$ cat config.mk
export PLATFORM = ihp-sg13g2
export DESIGN_NAME = sh4a_decode_queue
export DESIGN_NICKNAME = d
export VERILOG_FILES = /design/src/rtl/sh4a_decode_queue_pkg.sv /design/src/rtl/sh4a_decode_queue_lane.sv /design/src/rtl/sh4a_decode_queue.sv
export SDC_FILE = /design/constraint.sdc
export NUM_CORES = 1
export LEC_CHECK = 0
export BUFFER_PORTS_ARGS = -buffer_cell sg13g2_buf_2
export CAP_MARGIN = 20
export CORE_MARGIN = 20
export CORE_UTILIZATION = 55
export CTS_CLUSTER_DIAMETER = 100
export DETAILED_ROUTE_END_ITERATION = 12
export PLACE_DENSITY = 0.75
export SYNTH_ARGS = -nofsm -noshare
export SYNTH_HDL_FRONTEND = slang
export SYNTH_HIERARCHICAL = 1
export SYNTH_SLANG_ARGS = --single-unit
$ cat constraint.sdc
create_clock -name clk_i -period 5 [get_ports clk_i]
set_input_delay 0.5 -clock clk_i [delete_from_list [all_inputs] [get_ports clk_i]]
set_output_delay 0.5 -clock clk_i [all_outputs]
set_load 0.05 [all_outputs]
$ cat src/rtl/sh4a_decode_queue_pkg.sv
// Shared types for the SH-4A decode queue: decode record, opcode classes,
// class predicates, pairing rule and access-size scale shifts.
package sh4a_decode_queue_pkg;

  localparam int unsigned SH_B = 0;
  localparam int unsigned SH_W = 1;
  localparam int unsigned SH_L = 2;

  typedef enum logic [4:0] {
    OP_UNK, OP_NOP, OP_ALU, OP_MEM, OP_PCREL,
    OP_BRA, OP_BSR, OP_BRAF, OP_BSRF, OP_JMP, OP_JSR, OP_RTS, OP_RTE,
    OP_BT, OP_BF, OP_BTS, OP_BFS,
    OP_SLEEP, OP_LDTLB, OP_SYNCO, OP_LDCSR, OP_STCSR
  } op_e;

  typedef struct packed {
    op_e             op;
    logic            legal;
    logic            privileged;
    logic [2:0]      src_vld;
    logic [2:0][3:0] src_reg;
    logic            dest_vld;
    logic [3:0]      dest_reg;
    logic            imm_vld;
    logic [31:0]     imm;
    logic [31:0]     pc;
    logic            is_branch;
    logic            in_slot;
    logic            illegal_slot;
    logic            priv_violation;
  } sh4a_dec_t;

  function automatic logic op_serialising(op_e op);
    return op inside {OP_RTE, OP_SLEEP, OP_LDTLB, OP_SYNCO, OP_LDCSR, OP_STCSR};
  endfunction

  function automatic logic op_delayed(op_e op);
    return op inside {OP_BRA, OP_BSR, OP_BRAF, OP_BSRF, OP_JMP, OP_JSR,
                      OP_RTS, OP_RTE, OP_BTS, OP_BFS};
  endfunction

  function automatic logic op_branch(op_e op);
    return op_delayed(op) || (op inside {OP_BT, OP_BF});
  endfunction

  function automatic logic op_priv(op_e op);
    return op inside {OP_RTE, OP_SLEEP, OP_LDTLB, OP_LDCSR, OP_STCSR};
  endfunction

  function automatic logic op_pcrel(op_e op);
    return op == OP_PCREL;
  endfunction

  // b may follow a in the same issue group
  function automatic logic can_pair(sh4a_dec_t a, sh4a_dec_t b);
    logic hazard;
    hazard = 1'b0;
    for (int s = 0; s < 3; s++)
      if (a.dest_vld && b.src_vld[s] && (b.src_reg[s] == a.dest_reg)) hazard = 1'b1;
    return !op_serialising(a.op) && !hazard && !op_delayed(b.op);
  endfunction

endpackage

$ cat src/rtl/sh4a_decode_queue_lane.sv
// Combinational single-insn decoder: 16-bit SH-4A opcode + PC -> decode record.
// Slot and privilege-violation fields are filled in by the queue.
module sh4a_decode_queue_lane
  import sh4a_decode_queue_pkg::*;
(
  input  logic [15:0] insn_i,
  input  logic [31:0] pc_i,
  output sh4a_dec_t   dec_o
);

  logic [3:0]  rn, rm;
  logic [31:0] sext8, zd4, zd8, sd12;

  assign rn    = insn_i[11:8];
  assign rm    = insn_i[7:4];
  assign sext8 = {{24{insn_i[7]}}, insn_i[7:0]};
  assign zd4   = {28'h0, insn_i[3:0]};
  assign zd8   = {24'h0, insn_i[7:0]};
  assign sd12  = {{19{insn_i[11]}}, insn_i[11:0], 1'b0};

  always_comb begin
    dec_o       = '0;
    dec_o.op    = OP_UNK;
    dec_o.legal = 1'b1;
    dec_o.pc    = pc_i;
    casez (insn_i)
      16'h0009: dec_o.op = OP_NOP;
      16'h000B: dec_o.op = OP_RTS;
      16'h002B: dec_o.op = OP_RTE;
      16'h001B: dec_o.op = OP_SLEEP;
      16'h0038: dec_o.op = OP_LDTLB;
      16'h00AB: dec_o.op = OP_SYNCO;
      16'h0?02: begin dec_o.op = OP_STCSR; dec_o.dest_vld = 1'b1; dec_o.dest_reg = rn; end
      16'h0?23: begin dec_o.op = OP_BRAF; dec_o.src_vld[0] = 1'b1; dec_o.src_reg[0] = rn; end
      16'h0?03: begin dec_o.op = OP_BSRF; dec_o.src_vld[0] = 1'b1; dec_o.src_reg[0] = rn; end
      16'h4?0E: begin dec_o.op = OP_LDCSR; dec_o.src_vld[0] = 1'b1; dec_o.src_reg[0] = rn; end
      16'h4?2B: begin dec_o.op = OP_JMP; dec_o.src_vld[0] = 1'b1; dec_o.src_reg[0] = rn; end
      16'h4?0B: begin dec_o.op = OP_JSR; dec_o.src_vld[0] = 1'b1; dec_o.src_reg[0] = rn; end
      16'h1???: begin
        dec_o.op = OP_MEM; dec_o.src_vld[1:0] = 2'b11; dec_o.src_reg[0] = rm; dec_o.src_reg[1] = rn;
        dec_o.imm_vld = 1'b1; dec_o.imm = zd4 << SH_L;
      end
      16'h2??2: begin
        dec_o.op = OP_MEM; dec_o.src_vld[1:0] = 2'b11; dec_o.src_reg[0] = rm; dec_o.src_reg[1] = rn;
      end
      16'h3??C: begin
        dec_o.op = OP_ALU; dec_o.src_vld[1:0] = 2'b11; dec_o.src_reg[0] = rm; dec_o.src_reg[1] = rn;
        dec_o.dest_vld = 1'b1; dec_o.dest_reg = rn;
      end
      16'h5???: begin
        dec_o.op = OP_MEM; dec_o.src_vld[0] = 1'b1; dec_o.src_reg[0] = rm;
        dec_o.dest_vld = 1'b1; dec_o.dest_reg = rn; dec_o.imm_vld = 1'b1; dec_o.imm = zd4 << SH_L;
      end
      16'h6??3: begin
        dec_o.op = OP_ALU; dec_o.src_vld[0] = 1'b1; dec_o.src_reg[0] = rm;
        dec_o.dest_vld = 1'b1; dec_o.dest_reg = rn;
      end
      16'h7???: begin
        dec_o.op = OP_ALU; dec_o.src_vld[0] = 1'b1; dec_o.src_reg[0] = rn;
        dec_o.dest_vld = 1'b1; dec_o.dest_reg = rn; dec_o.imm_vld = 1'b1; dec_o.imm = sext8;
      end
      // MOV.B/W R0,@(disp,Rn)
      16'b1000_000?_????_????: begin
        dec_o.op = OP_MEM; dec_o.src_vld[1:0] = 2'b11; dec_o.src_reg[0] = 4'd0; dec_o.src_reg[1] = rm;
        dec_o.imm_vld = 1'b1; dec_o.imm = zd4 << (insn_i[8] ? SH_W : SH_B);
      end
      16'b1000_010?_????_????: begin
        dec_o.op = OP_MEM; dec_o.src_vld[0] = 1'b1; dec_o.src_reg[0] = rm;
        dec_o.dest_vld = 1'b1; dec_o.dest_reg = 4'd0;
        dec_o.imm_vld = 1'b1; dec_o.imm = zd4 << (insn_i[8] ? SH_W : SH_B);
      end
      16'h88??: begin
        dec_o.op = OP_ALU; dec_o.src_vld[0] = 1'b1; dec_o.src_reg[0] = 4'd0;
        dec_o.imm_vld = 1'b1; dec_o.imm = sext8;
      end
      16'b1000_1??1_????_????: begin
        dec_o.op = insn_i[10] ? (insn_i[9] ? OP_BFS : OP_BTS) : (insn_i[9] ? OP_BF : OP_BT);
        dec_o.imm_vld = 1'b1; dec_o.imm = sext8 << 1;
      end
      16'h9???: begin
        dec_o.op = OP_PCREL; dec_o.dest_vld = 1'b1; dec_o.dest_reg = rn;
        dec_o.imm_vld = 1'b1; dec_o.imm = zd8 << SH_W;
      end
      16'hA???: begin dec_o.op = OP_BRA; dec_o.imm_vld = 1'b1; dec_o.imm = sd12; end
      16'hB???: begin dec_o.op = OP_BSR; dec_o.imm_vld = 1'b1; dec_o.imm = sd12; end
      16'hC7??: begin
        dec_o.op = OP_PCREL; dec_o.dest_vld = 1'b1; dec_o.dest_reg = 4'd0;
        dec_o.imm_vld = 1'b1; dec_o.imm = zd8 << SH_L;
      end
      16'hD???: begin
        dec_o.op = OP_PCREL; dec_o.dest_vld = 1'b1; dec_o.dest_reg = rn;
        dec_o.imm_vld = 1'b1; dec_o.imm = zd8 << SH_L;
      end
      16'hE???: begin
        dec_o.op = OP_ALU; dec_o.dest_vld = 1'b1; dec_o.dest_reg = rn;
        dec_o.imm_vld = 1'b1; dec_o.imm = sext8;
      end
      default: dec_o.legal = 1'b0;
    endcase
    dec_o.privileged = op_priv(dec_o.op);
    dec_o.is_branch  = op_branch(dec_o.op);
  end

endmodule

$ cat src/rtl/sh4a_decode_queue.sv
// Buffered multi-lane SH-4A decode stage: circular insn queue, pairing,
// delay-slot tracking and a registered per-lane decode output.
module sh4a_decode_queue
  import sh4a_decode_queue_pkg::*;
#(
  parameter int FETCH_WIDTH = 2,
  parameter int ISSUE_WIDTH = 2,
  parameter int DEPTH       = 8
) (
  input  logic                                 clk_i,
  input  logic                                 rst_ni,
  input  logic                                 flush_i,
  input  logic                                 sr_md_i,
  input  logic                                 in_valid_i,
  output logic                                 in_ready_o,
  input  logic [$clog2(FETCH_WIDTH+1)-1:0]     in_count_i,
  input  logic [16*FETCH_WIDTH-1:0]            in_insn_i,
  input  logic [31:0]                          in_pc_i,
  output logic [ISSUE_WIDTH-1:0]               out_valid_o,
  input  logic                                 out_ready_i,
  output sh4a_dec_t [ISSUE_WIDTH-1:0]          out_dec_o
);

  localparam int AW = $clog2(DEPTH);
  localparam int CW = $clog2(FETCH_WIDTH+1);

  logic [15:0]      insn_mem [DEPTH];
  logic [31:0]      pc_mem   [DEPTH];
  logic [AW-1:0]    wr_q, rd_q;
  logic [AW:0]      cnt_q, n_pop;
  logic [ISSUE_WIDTH-1:0] vld_q, take;
  sh4a_dec_t [ISSUE_WIDTH-1:0] raw, nxt, dec_q;
  logic             slot_q, slot_d, push, ld;

  assign in_ready_o  = cnt_q <= (AW+1)'(DEPTH - FETCH_WIDTH);
  assign push        = in_valid_i && in_ready_o && !flush_i;
  assign ld          = !(|vld_q) || out_ready_i;
  assign out_valid_o = vld_q;
  assign out_dec_o   = dec_q;

  for (genvar g = 0; g < ISSUE_WIDTH; g++) begin : g_lane
    sh4a_decode_queue_lane u_lane (
      .insn_i (insn_mem[rd_q + AW'(g)]),
      .pc_i   (pc_mem[rd_q + AW'(g)]),
      .dec_o  (raw[g])
    );
  end

  // Lanes issue in order; a lane is taken only if every earlier lane was.
  always_comb begin
    nxt            = raw;
    take           = '0;
    n_pop          = '0;
    slot_d         = slot_q;
    take[0]        = cnt_q != '0;
    nxt[0].in_slot = slot_q;
    for (int i = 1; i < ISSUE_WIDTH; i++) begin
      take[i]        = take[i-1] && (cnt_q > (AW+1)'(i)) && can_pair(raw[i-1], raw[i]);
      nxt[i].in_slot = op_delayed(raw[i-1].op);
    end
    for (int i = 0; i < ISSUE_WIDTH; i++) begin
      nxt[i].illegal_slot   = nxt[i].in_slot && (raw[i].is_branch || op_pcrel(raw[i].op));
      nxt[i].priv_violation = raw[i].privileged && !sr_md_i;
      if (take[i]) begin
        n_pop  = n_pop + (AW+1)'(1);
        slot_d = op_delayed(raw[i].op);
      end
    end
  end

  always_ff @(posedge clk_i) begin
    if (!rst_ni || flush_i) begin
      wr_q   <= '0;
      rd_q   <= '0;
      cnt_q  <= '0;
      vld_q  <= '0;
      slot_q <= 1'b0;
    end else begin
      if (push) wr_q <= wr_q + AW'(in_count_i);
      if (ld) begin
        rd_q   <= rd_q + n_pop[AW-1:0];
        vld_q  <= take;
        slot_q <= slot_d;
      end
      cnt_q <= cnt_q + (push ? (AW+1)'(in_count_i) : '0) - (ld ? n_pop : '0);
    end
  end

  always_ff @(posedge clk_i) begin
    if (ld) dec_q <= nxt;
    for (int i = 0; i < FETCH_WIDTH; i++) begin
      if (push && (CW'(i) < in_count_i)) begin
        insn_mem[wr_q + AW'(i)] <= in_insn_i[16*i +: 16];
        pc_mem[wr_q + AW'(i)]   <= in_pc_i + 32'(2*i);
      end
    end
  end

  always @(posedge clk_i)
    if (rst_ni && in_valid_i && in_ready_o)
      assert (in_count_i != '0 && in_count_i <= CW'(FETCH_WIDTH));

endmodule

=== Yosys cells after proc, flatten, opt, wreduce, memory -nomap -nowiden ===
Memory sizes are Yosys's and may differ from the RTL's. A register that Yosys moved wholly into a read port is not among the register bits.
Cells that the tools add are included.

* Reduce and logical (&&, ||, !) cells: 72
* Bitwise gates (word level): 0
* Equal/unequal tests: 93
* $mul: 0
* Divide/modulo/power cells: 0
* Shift operators: 2
* Order comparisons: 4
* Add/subtract/negate cells: 8
* Mux-type cells: 38

{| class="wikitable"
|+ Operators with widths
! operator !! count
|-
| $pmux 33 s7 || 2
|-
| $pmux 5 s18 || 2
|-
| $eq 5x4->1 const B || 16
|-
| $eq 12x11->1 const B || 6
|-
| $eq 16x4->1 const B || 4
|-
| $eq 16x6->1 const B || 4
|-
| $shl 4x32->32 || 2
|-
| $reduce_or 28->1 || 2
|-
| $eq 5x5->1 const B || 11
|-
| $eq 12x2->1 const B || 4
|-
| $eq 4x4->1 const B || 10
|-
| $eq 5x3->1 const B || 8
|-
| $add 32x2->32 const B || 1
|-
| $eq 16x5->1 const B || 2
|-
| $eq 16x8->1 const B || 2
|-
| $eq 8x6->1 const B || 4
|-
| $eq 8x8->1 const B || 4
|-
| $pmux 4 s2 || 4
|-
| $eq 7x7->1 const B || 4
|-
| $reduce_or 14->1 || 2
|-
| $eq 12x6->1 const B || 2
|-
| $reduce_or 6->1 || 4
|-
| $reduce_or 2->1 || 11
|-
| $mux 5 || 4
|-
| 32 further kinds || 102
|}

* Output and inout bits: 195
* Bits in writable memories: 384
* Bits in latches: 0
* ROM bits: 0
* Memories: 2
* Register bits: 131
* Logic and storage cells: 252

{| class="wikitable"
|+ Memories
! name !! depth !! bits a word !! rd ports !! clocked after Yosys merged registers in !! write ports !! RTL line !! RTL
|-
| pc_mem || 8 || 32 || 2 || 2 || 2 || sh4a_decode_queue.sv:28 || <nowiki>logic [31:0] pc_mem [DEPTH];</nowiki>
|-
| insn_mem || 8 || 16 || 2 || 1 || 2 || sh4a_decode_queue.sv:27 || <nowiki>logic [15:0] insn_mem [DEPTH];</nowiki>
|}

=== Logic depth before layout (Yosys ltp) ===
Gate-level depths: netlist (run 1).
An unclocked memory read counts as a cell.

* Depth in word-level cells: 17
* Mapped depth: 22
* Gate-level depth less buffers: 16

=== Hierarchy ===
Netlist (run 1), hierarchy kept.

{| class="wikitable"
|+ Modules (own cells, without submodules)
! module !! area each (um^2) !! instances !! cells an instance !! seq. area each (um^2)
|-
| sh4a_decode_queue || 59,672.2 || 1 || 3,155 || 29,001.4
|-
| sh4a_decode_queue_lane || 2,467.2 || 2 || 264 || 0.0
|}

=== Worst setup path before layout (run 1) ===
No wires, ideal clock.

* Kind: flip-flop to flip-flop
* From: register rd_q[0]
* To: register with a tool-made name
* Data required time: 4.874 ns
* Arrival time: 3.175 ns
* Stages on the path, launching flop included: 21
* Period minus slack after synthesis: 3.300 ns
* Path buffers: 5
* Setup slack: 1.700 ns
* Cells stage by stage: dfrbpq_1 -> buf_1 -> buf_1 -> buf_1 -> mux4_1 -> mux2_1 -> or4_1 -> nor4_1 -> o21ai_1 -> a21o_1 -> o21ai_1 -> xor2_1 -> nor3_1 -> a221oi_1 -> and4_1 -> buf_1 -> and2_1 -> buf_1 -> o21ai_1 -> xor2_1 -> nor2_1

{| class="wikitable"
|+ RTL lines
! element !! RTL line !! RTL
|-
| start: declaration || sh4a_decode_queue.sv:29 || <nowiki>logic [AW-1:0] wr_q, rd_q;</nowiki>
|-
| start signal: assignment || sh4a_decode_queue.sv:81 || <nowiki>rd_q <= rd_q + n_pop[AW-1:0];</nowiki>
|}

==> results by group, run 1 <==
Route
  – Detail Route Antenna Nets: 0
  – Metal4 wire length: about 10 mm
  – Wire per inst: around 35 µm
  – DRC viols: 0
  – Top Layer Used: Metal5
  – Wl on Metal2: between 70 and 80 mm
  – Iteration-0 DRC Markers: 2465
  – DR WL Metal3: just under 80 mm
  – Vias/cell: 6.751
  – DR pass1 iterations: 5
  – Total Wirelength: 159.2 mm
  – Via count: roughly 30000

Die
  – IO Count: between 200 and 300
  – Starting Density: a little under three fifths
  – Die area: ~150000 µm²
  – Core ar.: approximately 120000 µm²
  – Rows: 89
  – Tap cells: 0
  – Die Wd: ~380 µm
  – Die height: 382.6 µm

Worst setup path
  – CP arrival: slightly above 4000 ps
  – Crit start category: register
  – Worst-path cell chain: buf_1 > buf_1 > buf_1 > mux4_1 > mux2_1 > nor4_2 > nor2b_1 > a221oi_1 > a21o_1 > o21ai_1 > xor2_1 > nor3_1 > a221oi_1 > and4_1 > and2_1 > o21ai_1 > xor2_1 > nor2_1
  – Critical setup path kind: register to register
  – Stages on worst setup path: 18
  – Buf/Inv on CP: 3
  – CP max stage delay: between 300 and 400 ps
  – Top cell by count, worst path: buf_1
  – WP data required: around 5200 ps
  – Crit-path slowest cell: buf_1
  – R2R depth: 18
  – Worst Setup End Kind: register
  – Critical path peak fanout: 8
  – Top cell family by delay on the critical path: simple AND/OR/NAND/NOR gates

Layout
  – Fillers: ~5500
  – FF+latch area: 29000 µm²
  – # diodes: 0
  – NumNets Final: about 4600
  – Multi-input logic area: around 31000 µm²
  – Area grow syn2layout: 14.57%
  – Finished Layout Cells: ~4500
  – Highest-count cells in the layout ignoring fill and taps: dfrbpq_1 (592), tiehi (592), nor2_1 (526), buf_1 (368), nand2_1 (318)
  – Share of cells above drive strength 1: 8.892%

Global route
  – GRT Total Usage: a little over an eighth
  – Total grt overflow: 0
  – Largest net degree at the start of global routing: 17
  – First-pass GRT wire length: between 200 and 250 mm
  – Antenna violations before repair: 0
  – Vias in the first global route: roughly 30000

Placed design
  – DP HPWL: 122.1 mm
  – Routability cong.: around 0.57
  – Dpl cells: 4385
  – Port Buffers: 266

Job
  – Max-cap violations: 0

Synth
  – Yosys synthesis warning count: 5
  – Syn Inst Count: 3677
  – Mapped Area: roughly 65000 µm²
  – Syn avg cell area: approximately 18 µm²

STA
  – RSZ-0062 raised after global routing: no
  – Max-fanout violation count: 1
  – Crit path time final: approximately 3900 ps
  – Max transition margin: around 65%
  – Tightest Pin Transition: roughly 890 ps
  – Final setup viols: 0
  – Fin crit share: just under 80%
  – Setup TNS: 0 ps
  – Fmax: approximately 0.26 GHz
  – Clock Skew: roughly 10 ps
  – Final Max Slew Viols: 0
  – Fin. Hold Viols: 0

Clocking
  – H-tree depth: 4
  – Clk Latency, worst-skew pair: around 340 ps
  – Clock tree buffer depth: 3
  – CTS Buf Count: slightly above 90
  – Resized cells post-CTS: 0
  – CTS Sinks: just under 600
  – Postcts setup bufs: 0
  – TritonCTS clock tree: built
  – Post-CTS Hold Buffers: 0
  – CTS root buf: buf_16
  – Worst-path clk slew: 30 ps

Outcome
  – Outcome: finished, violations left
  – Violated checks: max-fanout violations

Pwr
  – Standby leakage power: between 3 and 4 µW
  – Power Dens Cells: roughly 250 nW/µm²
  – Max VDD drop: 7080 µV

Worst hold path
  – HP Class: register to register
  – Worst hold path cell count: 2
routing by layer:
layer | up-vias | GRT usage, %
Metal5 | - | 0.01846
Metal4 | 46 | 0.4310
Metal3 | 1466 | 24.31
Metal2 | 14190 | 30.55
Metal1 | 14600 | -
worst reg2reg max path, stage delays in order (launching register included):
cell	delay (ps)
dfrbpq_1	300
buf_1	270
buf_1	260
buf_1	320
mux4_1	300
mux2_1	220
nor4_2	270
nor2b_1	160
a221oi_1	180
a21o_1	170
o21ai_1	80
xor2_1	150
nor3_1	60
a221oi_1	190
and4_1	280
and2_1	220
o21ai_1	130
xor2_1	130
nor2_1	80
state kept, by name, summed over array words and instances (netlist names), named ones only:
signal	flops
cnt_q	4
insn_mem	128
out_dec_o	192
out_valid_o	2
pc_mem	256
rd_q	3
slot_q	1
wr_q	3
worst paths after layout:
path                     startpoint                     end  slack (ps)
max reg2reg    rd_q[1]$_SDFFE_PP0P_    rd_q[2]$_SDFFE_PP0P_        1120
max            rd_q[1]$_SDFFE_PP0P_    rd_q[2]$_SDFFE_PP0P_        1120
min          out_dec_o[0]$_DFFE_PP_  out_dec_o[0]$_DFFE_PP_         290
min reg2reg  out_dec_o[0]$_DFFE_PP_  out_dec_o[0]$_DFFE_PP_         290
where the power goes:
group / switching [µW] / total (µW) / internal (µW)
combinational: 3150 / 5620 / 2470
clock: 1490 / 4370 / 2880
sequential: 510 / 8350 / 7840
stage by stage:
stage	hold slack (ps)	utilization [%]	power, µW	cell area, µm²	setup WS, ps
after floorplan	273.8	-	12680	68920	1700
after global placement	271.1	60.34	13870	69470	1236
after detailed placement	277.5	60.34	13950	69470	1190
after CTS	285.0	64.25	18300	73980	1155
after global routing	311.6	64.25	18970	73980	847.9
final	286.0	64.25	18340	73980	1120
layout make-up:
| type | count | area share [%] |
|---|---|---|
| clock buffer | 99 | 6.070 |
| tie | 602 | 5.906 |
| inverter | 70 | 0.5150 |
| sequential | 592 | 39.20 |
| timing repair buffer | 634 | 6.872 |
| multi-input combinational | 2487 | 41.41 |
| clock inverter | 3 | 0.02698 |
(Power assumes the default switching activity.)
==> inputs of run 2 (changes only) <==
--- a/config.mk
+++ b/config.mk
@@ -5,13 +5,14 @@
 export SDC_FILE = /design/constraint.sdc
 export NUM_CORES = 1
 export LEC_CHECK = 0
+export ABC_AREA = 1
 export BUFFER_PORTS_ARGS = -buffer_cell sg13g2_buf_2
 export CAP_MARGIN = 20
 export CORE_MARGIN = 20
 export CORE_UTILIZATION = 55
 export CTS_CLUSTER_DIAMETER = 100
 export DETAILED_ROUTE_END_ITERATION = 12
-export PLACE_DENSITY = 0.75
+export PLACE_DENSITY = 0.79
 export SYNTH_ARGS = -nofsm -noshare
 export SYNTH_HDL_FRONTEND = slang
 export SYNTH_HIERARCHICAL = 1
==> constraint.sdc (replaced) <==
create_clock -name clk_i -period 3.3 [get_ports clk_i]
set_input_delay 0.33 -clock clk_i [delete_from_list [all_inputs] [get_ports clk_i]]
set_output_delay 0.33 -clock clk_i [all_outputs]
set_load 0.05 [all_outputs]
==> run 2 against run 1 <==
Effect of this change: the run ends with max-fanout violations, negative setup slack unresolved; fmax rose by 17%; critical endpoint is now cnt_q[3]$_SDFF_PP0_; core utilization rose by 4.3 points; synthesized area fell by 4.7%.
==> results by group, run 2 <==
Worst hold path
  – Worst hold path endpoint: out_dec_o[0]$_DFFE_PP_
  – Min-delay src: sr_md_i
  – HP Class: input pin to register
  – Worst hold path cell count: 2 (unchanged)

Pwr
  – Seq pwr share: 41.4% (-4.1 points)
  – Power Dens Cells: 397.5 nW/µm² (+60%)
  – Sw Pwr: 9625 µW (+87%)
  – Int Power: 20310 µW (+54%)
  – Pwr Total: 29940 µW (+63%)
  – Sw Ratio: 32.15% (+4.1 points)
  – Comb power frac: 36.7% (+6.0 points)
  – Max VDD drop: 21770 µV (+210%)
  – Standby leakage power: 2.654 µW (-13%)
  – Clk pwr share: 21.9% (-1.9 points)

Layout
  – Final core occ: 68.55% (+4.3 points)
  – Finished Layout Cells: 5335 (+19%)
  – Highest-count cells in the layout ignoring fill and taps: tiehi (592), dfrbpq_1 (588), buf_1 (569), nor2_1 (436), o21ai_1 (414)
  – Share of cells above drive strength 1: 12.52% (+3.6 points)
  – NumNets Final: 5401 (+19%)
  – # diodes: 0 (unchanged)
  – Number of flip-flops in the largest register: 256 (unchanged)
  – Biggest register: pc_mem
  – Area grow syn2layout: 22.32%
  – Most common cell after layout, fill and taps aside: tiehi

Clocking
  – TritonCTS clock tree: built
  – Clock tree buffer depth: 3 (unchanged)
  – Worst-path clk slew: 30 ps (about the same)
  – Post-CTS Hold Buffers: 0 (unchanged)
  – H-tree depth: 4 (unchanged)
  – CTS Sinks: 592 (unchanged)
  – Clk Latency, worst-skew pair: 350 ps (about the same)
  – CTS root buf: buf_16
  – CTS Buf Count: 92 (-1.1%)

Worst setup path
  – Reg2reg end: cnt_q[3]$_SDFF_PP0_
  – Critical setup path kind: register to register
  – Worst Setup End Kind: register
  – Crit start category: register
  – Critical R2R Launch: rd_q[1]$_SDFFE_PP0P_
  – Reg2Reg Setup Slack: -20 ps (-1140 ps)
  – Crit-path slowest cell: dfrbpq_2
  – Critical path peak fanout: 8 (unchanged)
  – CP max stage delay: 220 ps (-100 ps)
  – R2R depth: 32 (+14)
  – Buf/Inv on CP: 7 (+4)
  – WP data required: 3520 ps (-1690 ps)
  – Top cell family by delay on the critical path: simple AND/OR/NAND/NOR gates
  – Top cell by count, worst path: nand2_2
  – CP arrival: 3540 ps (-550 ps)

Route
  – DRC viols: 0 (unchanged)
  – Total Wirelength: 169.9 mm (+6.7%)
  – DR pass1 iterations: 5 (unchanged)
  – Detail Route Antenna Nets: 0 (unchanged)
  – Via count: 34910 (+15%)
  – Iteration-0 DRC Markers: 3213 (+30%)
  – Wire per inst: 31.85 µm (-10%)
  – Vias/cell: 6.543 (-3.1%)

Placed design
  – Dpl cells: 5144 (+17%)
  – Port Buffers: 266 (unchanged)
  – Routability cong.: 0.5717 (about the same)
  – DP HPWL: 128.2 mm (+5.0%)

STA
  – Clock Skew: 28.31 ps (+18.37 ps)
  – Max-fanout violation count: 1 (unchanged)
  – Final Max Slew Viols: 0 (unchanged)
  – Tightest Pin Transition: 688.9 ps (-200.8 ps)
  – Fin crit share: 100.6% (+23 points)
  – Fmax: 0.3011 GHz (+17%)
  – Fin. Hold Viols: 0 (unchanged)
  – RSZ-0062 raised after global routing: yes
  – Crit path time final: 3321 ps (-559.1 ps)
  – Final setup viols: 2 (+2)
  – Final hold slack: 124.9 ps (-161.0 ps)
  – Final setup margin: -20.78 ps (-1141 ps)
  – Max transition margin: 72.52% (+8.0 points)

Global route
  – Antenna violations before repair: 0 (unchanged)
  – GRT Max-Usage Layer: Metal2
  – First-pass GRT wire length: 248.5 mm (+6.5%)
  – Largest net degree at the start of global routing: 17 (unchanged)
  – Global-route Metal2 utilization: 34.77% (+4.2 points)
  – Grt Metal3 use: 24.95% (+0.65 points)
  – Vias in the first global route: 33110 (+11%)
  – Total grt overflow: 0 (unchanged)
  – Global Route Metal4 Usage: 1.330% (+0.90 points)
  – GRT Total Usage: 15.06% (+1.4 points)

Outcome
  – Violated checks: max-fanout violations, negative setup slack
  – Outcome: finished, violations left

Die
  – Starting Density: 56.04% (about the same)
  – Die Wd: 374.6 µm (-2.1%)
  – Die height: 374.6 µm (-2.1%)
  – IO Count: 267 (unchanged)
  – Die area: 140300 µm² (-4.2%)
  – Rows: 87 (-2.2%)
  – Tap cells: 0 (unchanged)
  – Core ar.: 109900 µm² (-4.6%)

Synth
  – Syn avg cell area: 14.74 µm² (-16%)
  – Yosys synthesis warning count: 5 (unchanged)
  – Mapped Area: 61570 µm² (-4.7%)
  – Syn Inst Count: 4176 (+14%)

Job
  – Max-cap violations: 0 (unchanged)
-- run 2: area by class of cell --
class	count	area [µm²]
sequential	592	29010
clock buffer	98	4424
timing repair buffer	945	8288
multi-input combinational	2695	26950
tie	602	4369
fill	5126	34550
clock inverter	2	16.33
inverter	401	2263
-- run 2: metal layers --
metal	up-vias	routed length, µm
Metal5	-	1298
Metal4	128	17470
Metal3	2483	77390
Metal2	15870	73750
Metal1	16420	-
-- run 2: power groups by stage --
stage / Sequential, µW / Clock (µW) / Combinational [µW]
after detailed placement: 12400 / 0 / 9880
after global routing: 12500 / 6790 / 11900
final: 12400 / 6550 / 11000
after CTS: 12400 / 6520 / 10200
after floorplan: 13600 / 0 / 5700
after global placement: 12400 / 0 / 9730
-- run 2: per-stage QoR --
| stage | instance area, µm² | setup TNS [ps] | setup slack, ps |
|---|---|---|---|
| final | 75310 | -40.56 | -20.78 |
| after global routing | 75310 | -598.1 | -215.1 |
| after CTS | 73960 | 0 | 2.532 |
| after detailed placement | 69060 | -1306 | -298.2 |
| after global placement | 69060 | -420.0 | -195.6 |
| after floorplan | 65920 | 0 | 194.8 |
-- run 2: worst reg2reg max path: cells and delay by family (launching register included) --
family,cells,stage delay (ps)
buffers and inverters,7,560
AO/OA/AOI/OAI,6,690
flip-flops,1,220
AND/OR/NAND/NOR,19,1720
-- run 2: what timing repair did --
item / 4_1_cts / 5_1_grt
pin swaps: 18 / 66
gates resized for setup: 75 / 164
gates cloned: 0 / 0
setup buffers: 21 / 71
endpoints found under the setup margin: 10 / 10
hold endpoints to repair: 0 / 0
-- run 2: worst max path at each step --
| stage | from | slack [ps] | cells past startpoint | endpoint |
|---|---|---|---|---|
| floorplan | register | 190 | 32 | cnt_q[2]$_SDFF_PP0_ |
| global placement | rd_q[0]$_SDFFE_PP0P_ | -200 | 34 | cnt_q[2]$_SDFF_PP0_ |
| detailed placement | rd_q[1]$_SDFFE_PP0P_ | -300 | 33 | cnt_q[2]$_SDFF_PP0_ |
| CTS | rd_q[1]$_SDFFE_PP0P_ | 3 | 33 | cnt_q[2]$_SDFF_PP0_ |
| global route | rd_q[0]$_SDFFE_PP0P_ | -220 | 32 | cnt_q[2]$_SDFF_PP0_ |
| finish | rd_q[1]$_SDFFE_PP0P_ | -20 | 32 | cnt_q[3]$_SDFF_PP0_ |
==> inputs of run 3 (changes only) <==
--- a/config.mk
+++ b/config.mk
@@ -13,6 +13,8 @@
 export CTS_CLUSTER_DIAMETER = 100
 export DETAILED_ROUTE_END_ITERATION = 12
 export PLACE_DENSITY = 0.79
+export RECOVER_POWER = 25
+export SETUP_SLACK_MARGIN = 0.05
 export SYNTH_ARGS = -nofsm -noshare
 export SYNTH_HDL_FRONTEND = slang
 export SYNTH_HIERARCHICAL = 1
==> run 3 against run 2 <==
Effect of this change: the flow still finishes with violations (max-fanout violations, negative setup slack); clock skew barely moved; sequential power barely moved; critical path depth rose by 1; register-to-register slack got worse by 90 ps; first-iteration DRC count fell by 2.0%; setup slack got worse by 87 ps.
==> results by group, run 3 (same netlist as run 2, synthesis figures left out) <==
Layout
  – Number of flip-flops in the largest register: 256 (unchanged)
  – Biggest register: pc_mem
  – NumNets Final: 5408 (+0.13%)
  – Final core occ: 68.30% (-0.25 points)
  – Area grow syn2layout: 21.88%
  – Finished Layout Cells: 5342 (+0.13%)
  – Most common cell after layout, fill and taps aside: buf_1
  – # diodes: 0 (unchanged)
  – Highest-count cells in the layout ignoring fill and taps: buf_1 (767), tiehi (592), dfrbpq_1 (587), nor2_1 (434), o21ai_1 (414)
  – Share of cells above drive strength 1: 9.004% (-3.5 points)

Pwr
  – Power Dens Cells: 396.9 nW/µm² (-0.15%)
  – Standby leakage power: 2.640 µW (-0.51%)
  – Seq pwr share: 41.6% (+0.2 points)
  – Sw Ratio: 32.35% (+0.20 points)
  – Sw Pwr: 9637 µW (+0.12%)
  – Max VDD drop: 14720 µV (-32%)
  – Comb power frac: 36.5% (-0.2 points)
  – Int Power: 20150 µW (-0.81%)
  – Clk pwr share: 22.0% (about the same)

Clocking
  – CTS Buf Count: 92 (unchanged)
  – H-tree depth: 4 (unchanged)
  – Clk Latency, worst-skew pair: 350 ps (about the same)
  – Worst-path clk slew: 30 ps (about the same)
  – TritonCTS clock tree: built
  – Post-CTS Hold Buffers: 0 (unchanged)
  – CTS Sinks: 592 (unchanged)
  – CTS root buf: buf_16
  – Clock tree buffer depth: 3 (unchanged)

Worst setup path
  – Critical R2R Launch: rd_q[1]$_SDFFE_PP0P_
  – Crit-path slowest cell: nor4_1
  – CP max stage delay: 220 ps (about the same)
  – CP arrival: 3620 ps (+80 ps)
  – Reg2Reg Setup Slack: -110 ps (-90 ps)
  – WP data required: 3510 ps (about the same)
  – Top cell by count, worst path: nand2_2
  – Worst Setup End Kind: register
  – R2R depth: 33 (+3.1%)
  – Critical path peak fanout: 8 (unchanged)
  – End point of the critical path: cnt_q[3]$_SDFF_PP0_
  – Crit. Startpoint: rd_q[1]$_SDFFE_PP0P_
  – Critical setup path kind: register to register
  – Reg2reg end: cnt_q[3]$_SDFF_PP0_
  – Crit start category: register

Placed design
  – Routability cong.: 0.5717 (unchanged)
  – DP HPWL: 128.2 mm (unchanged)
  – DP Worst Slack: -298.2 ps (unchanged)
  – Dpl cells: 5144 (unchanged)
  – Port Buffers: 266 (unchanged)

Route
  – Total Wirelength: 169.8 mm (about the same)
  – Via count: 34850 (-0.15%)
  – Wire per inst: 31.78 µm (-0.21%)
  – Vias/cell: 6.525 (-0.28%)
  – Iteration-0 DRC Markers: 3148 (-2.0%)
  – Metal4 wire length: 17.23 mm (-1.4%)
  – DRC viols: 0 (unchanged)
  – DR pass1 iterations: 6 (+1)
  – Detail Route Antenna Nets: 0 (unchanged)
  – DR WL Metal3: 77.01 mm (-0.48%)
  – Wl on Metal2: 73.96 mm (+0.28%)

STA
  – Max transition margin: 67.99% (-4.5 points)
  – Final setup viols: 2 (unchanged)
  – Final setup margin: -108.1 ps (-87.28 ps)
  – Clock Skew: 28.12 ps (-0.1851 ps)
  – Crit path time final: 3408 ps (+87.28 ps)
  – Final hold slack: 126.7 ps (+1.784 ps)
  – Setup TNS: -212.3 ps (-171.7 ps)
  – Tightest Pin Transition: 802.7 ps (+113.8 ps)
  – Final Max Slew Viols: 0 (unchanged)
  – RSZ-0062 raised after global routing: yes
  – Fin crit share: 103.3% (+2.6 points)
  – Fin. Hold Viols: 0 (unchanged)
  – Fmax: 0.2934 GHz (-2.6%)
  – Max-fanout violation count: 1 (unchanged)

Global route
  – First-pass GRT wire length: 248.6 mm (about the same)
  – Vias in the first global route: 33140 (+0.088%)
  – GRT Total Usage: 15.06% (about the same)
  – Total grt overflow: 0 (unchanged)
  – Largest net degree at the start of global routing: 17 (unchanged)
  – Antenna violations before repair: 0 (unchanged)

Die
  – Core ar.: 109900 µm² (unchanged)
  – Die Wd: 374.6 µm (unchanged)
  – Die area: 140300 µm² (unchanged)
  – Starting Density: 56.04% (unchanged)
  – Rows: 87 (unchanged)
  – Die height: 374.6 µm (unchanged)
  – Tap cells: 0 (unchanged)
  – IO Count: 267 (unchanged)

Worst hold path
  – HP Class: input pin to register

Job
  – Max-cap violations: 0 (unchanged)

Outcome
  – Outcome: finished, violations left
  – Violated checks: max-fanout violations, negative setup slack
-- run 3: worst min-delay path by stage --
stage                                        from  slack [ps]  depth (start not counted)                      end
final                                     sr_md_i         130                          2   out_dec_o[0]$_DFFE_PP_
after global routing                      sr_md_i          20                          2   out_dec_o[0]$_DFFE_PP_
after CTS                                 sr_md_i          60                          2   out_dec_o[0]$_DFFE_PP_
after detailed placement  out_dec_o[97]$_DFFE_PP_         290                          2  out_dec_o[97]$_DFFE_PP_
after global placement     out_dec_o[0]$_DFFE_PP_         280                          2   out_dec_o[0]$_DFFE_PP_
after floorplan               cnt_q[3]$_SDFF_PP0_         280                          2      cnt_q[3]$_SDFF_PP0_
-- run 3: routing by layer --
layer,track usage [%],part of all wire [%],vias up
Metal1,-,-,16440
Metal2,34.81,44,15970
Metal3,24.96,45,2332
Metal4,1.312,10,120
Metal5,0.1946,0.93,-
-- run 3: final cells by class --
cell class | instances | area (µm²)
fillers | 5249 | 34830
flip-flops and latches | 592 | 29010
multi-input cells | 2695 | 26940
repair buffers | 952 | 8018
clock buffers | 98 | 4424
tie cells | 602 | 4369
inverters | 401 | 2264
clock inverters | 2 | 16.33
-- run 3: power by group through the flow --
stage,Combinational [µW],Clock [µW],Sequential (µW)
3_5_place_dp,9880,0,12400
4_1_cts,10200,6520,12400
5_1_grt,11700,6780,12500
6_report,10900,6540,12400
3_3_place_gp,9730,0,12400
2_1_floorplan,5700,0,13600
-- run 3: what timing repair did --
| item | in CTS | in global routing |
|---|---|---|
| endpoints found under the setup margin | 10 | 10 |
| endpoints found under the hold margin | 0 | 0 |
| pin swaps | 20 | 70 |
| gates resized for setup | 82 | 163 |
| setup buffers | 25 | 73 |
-- run 3: critical path, delay by kind of cell (launching register included) --
family	cells	cell delay [ps]
buffers and inverters	8	640
AND/OR/NAND/NOR	20	1810
AO/OA/AOI/OAI	5	620
flip-flops	1	210
-- run 3: per-stage QoR --
stage / area [µm²] / total power [µW]
floorplan: 65920 / 19320
global placement: 69060 / 22140
detailed placement: 69060 / 22320
CTS: 74030 / 29130
global route: 75040 / 30990
finish: 75040 / 29790
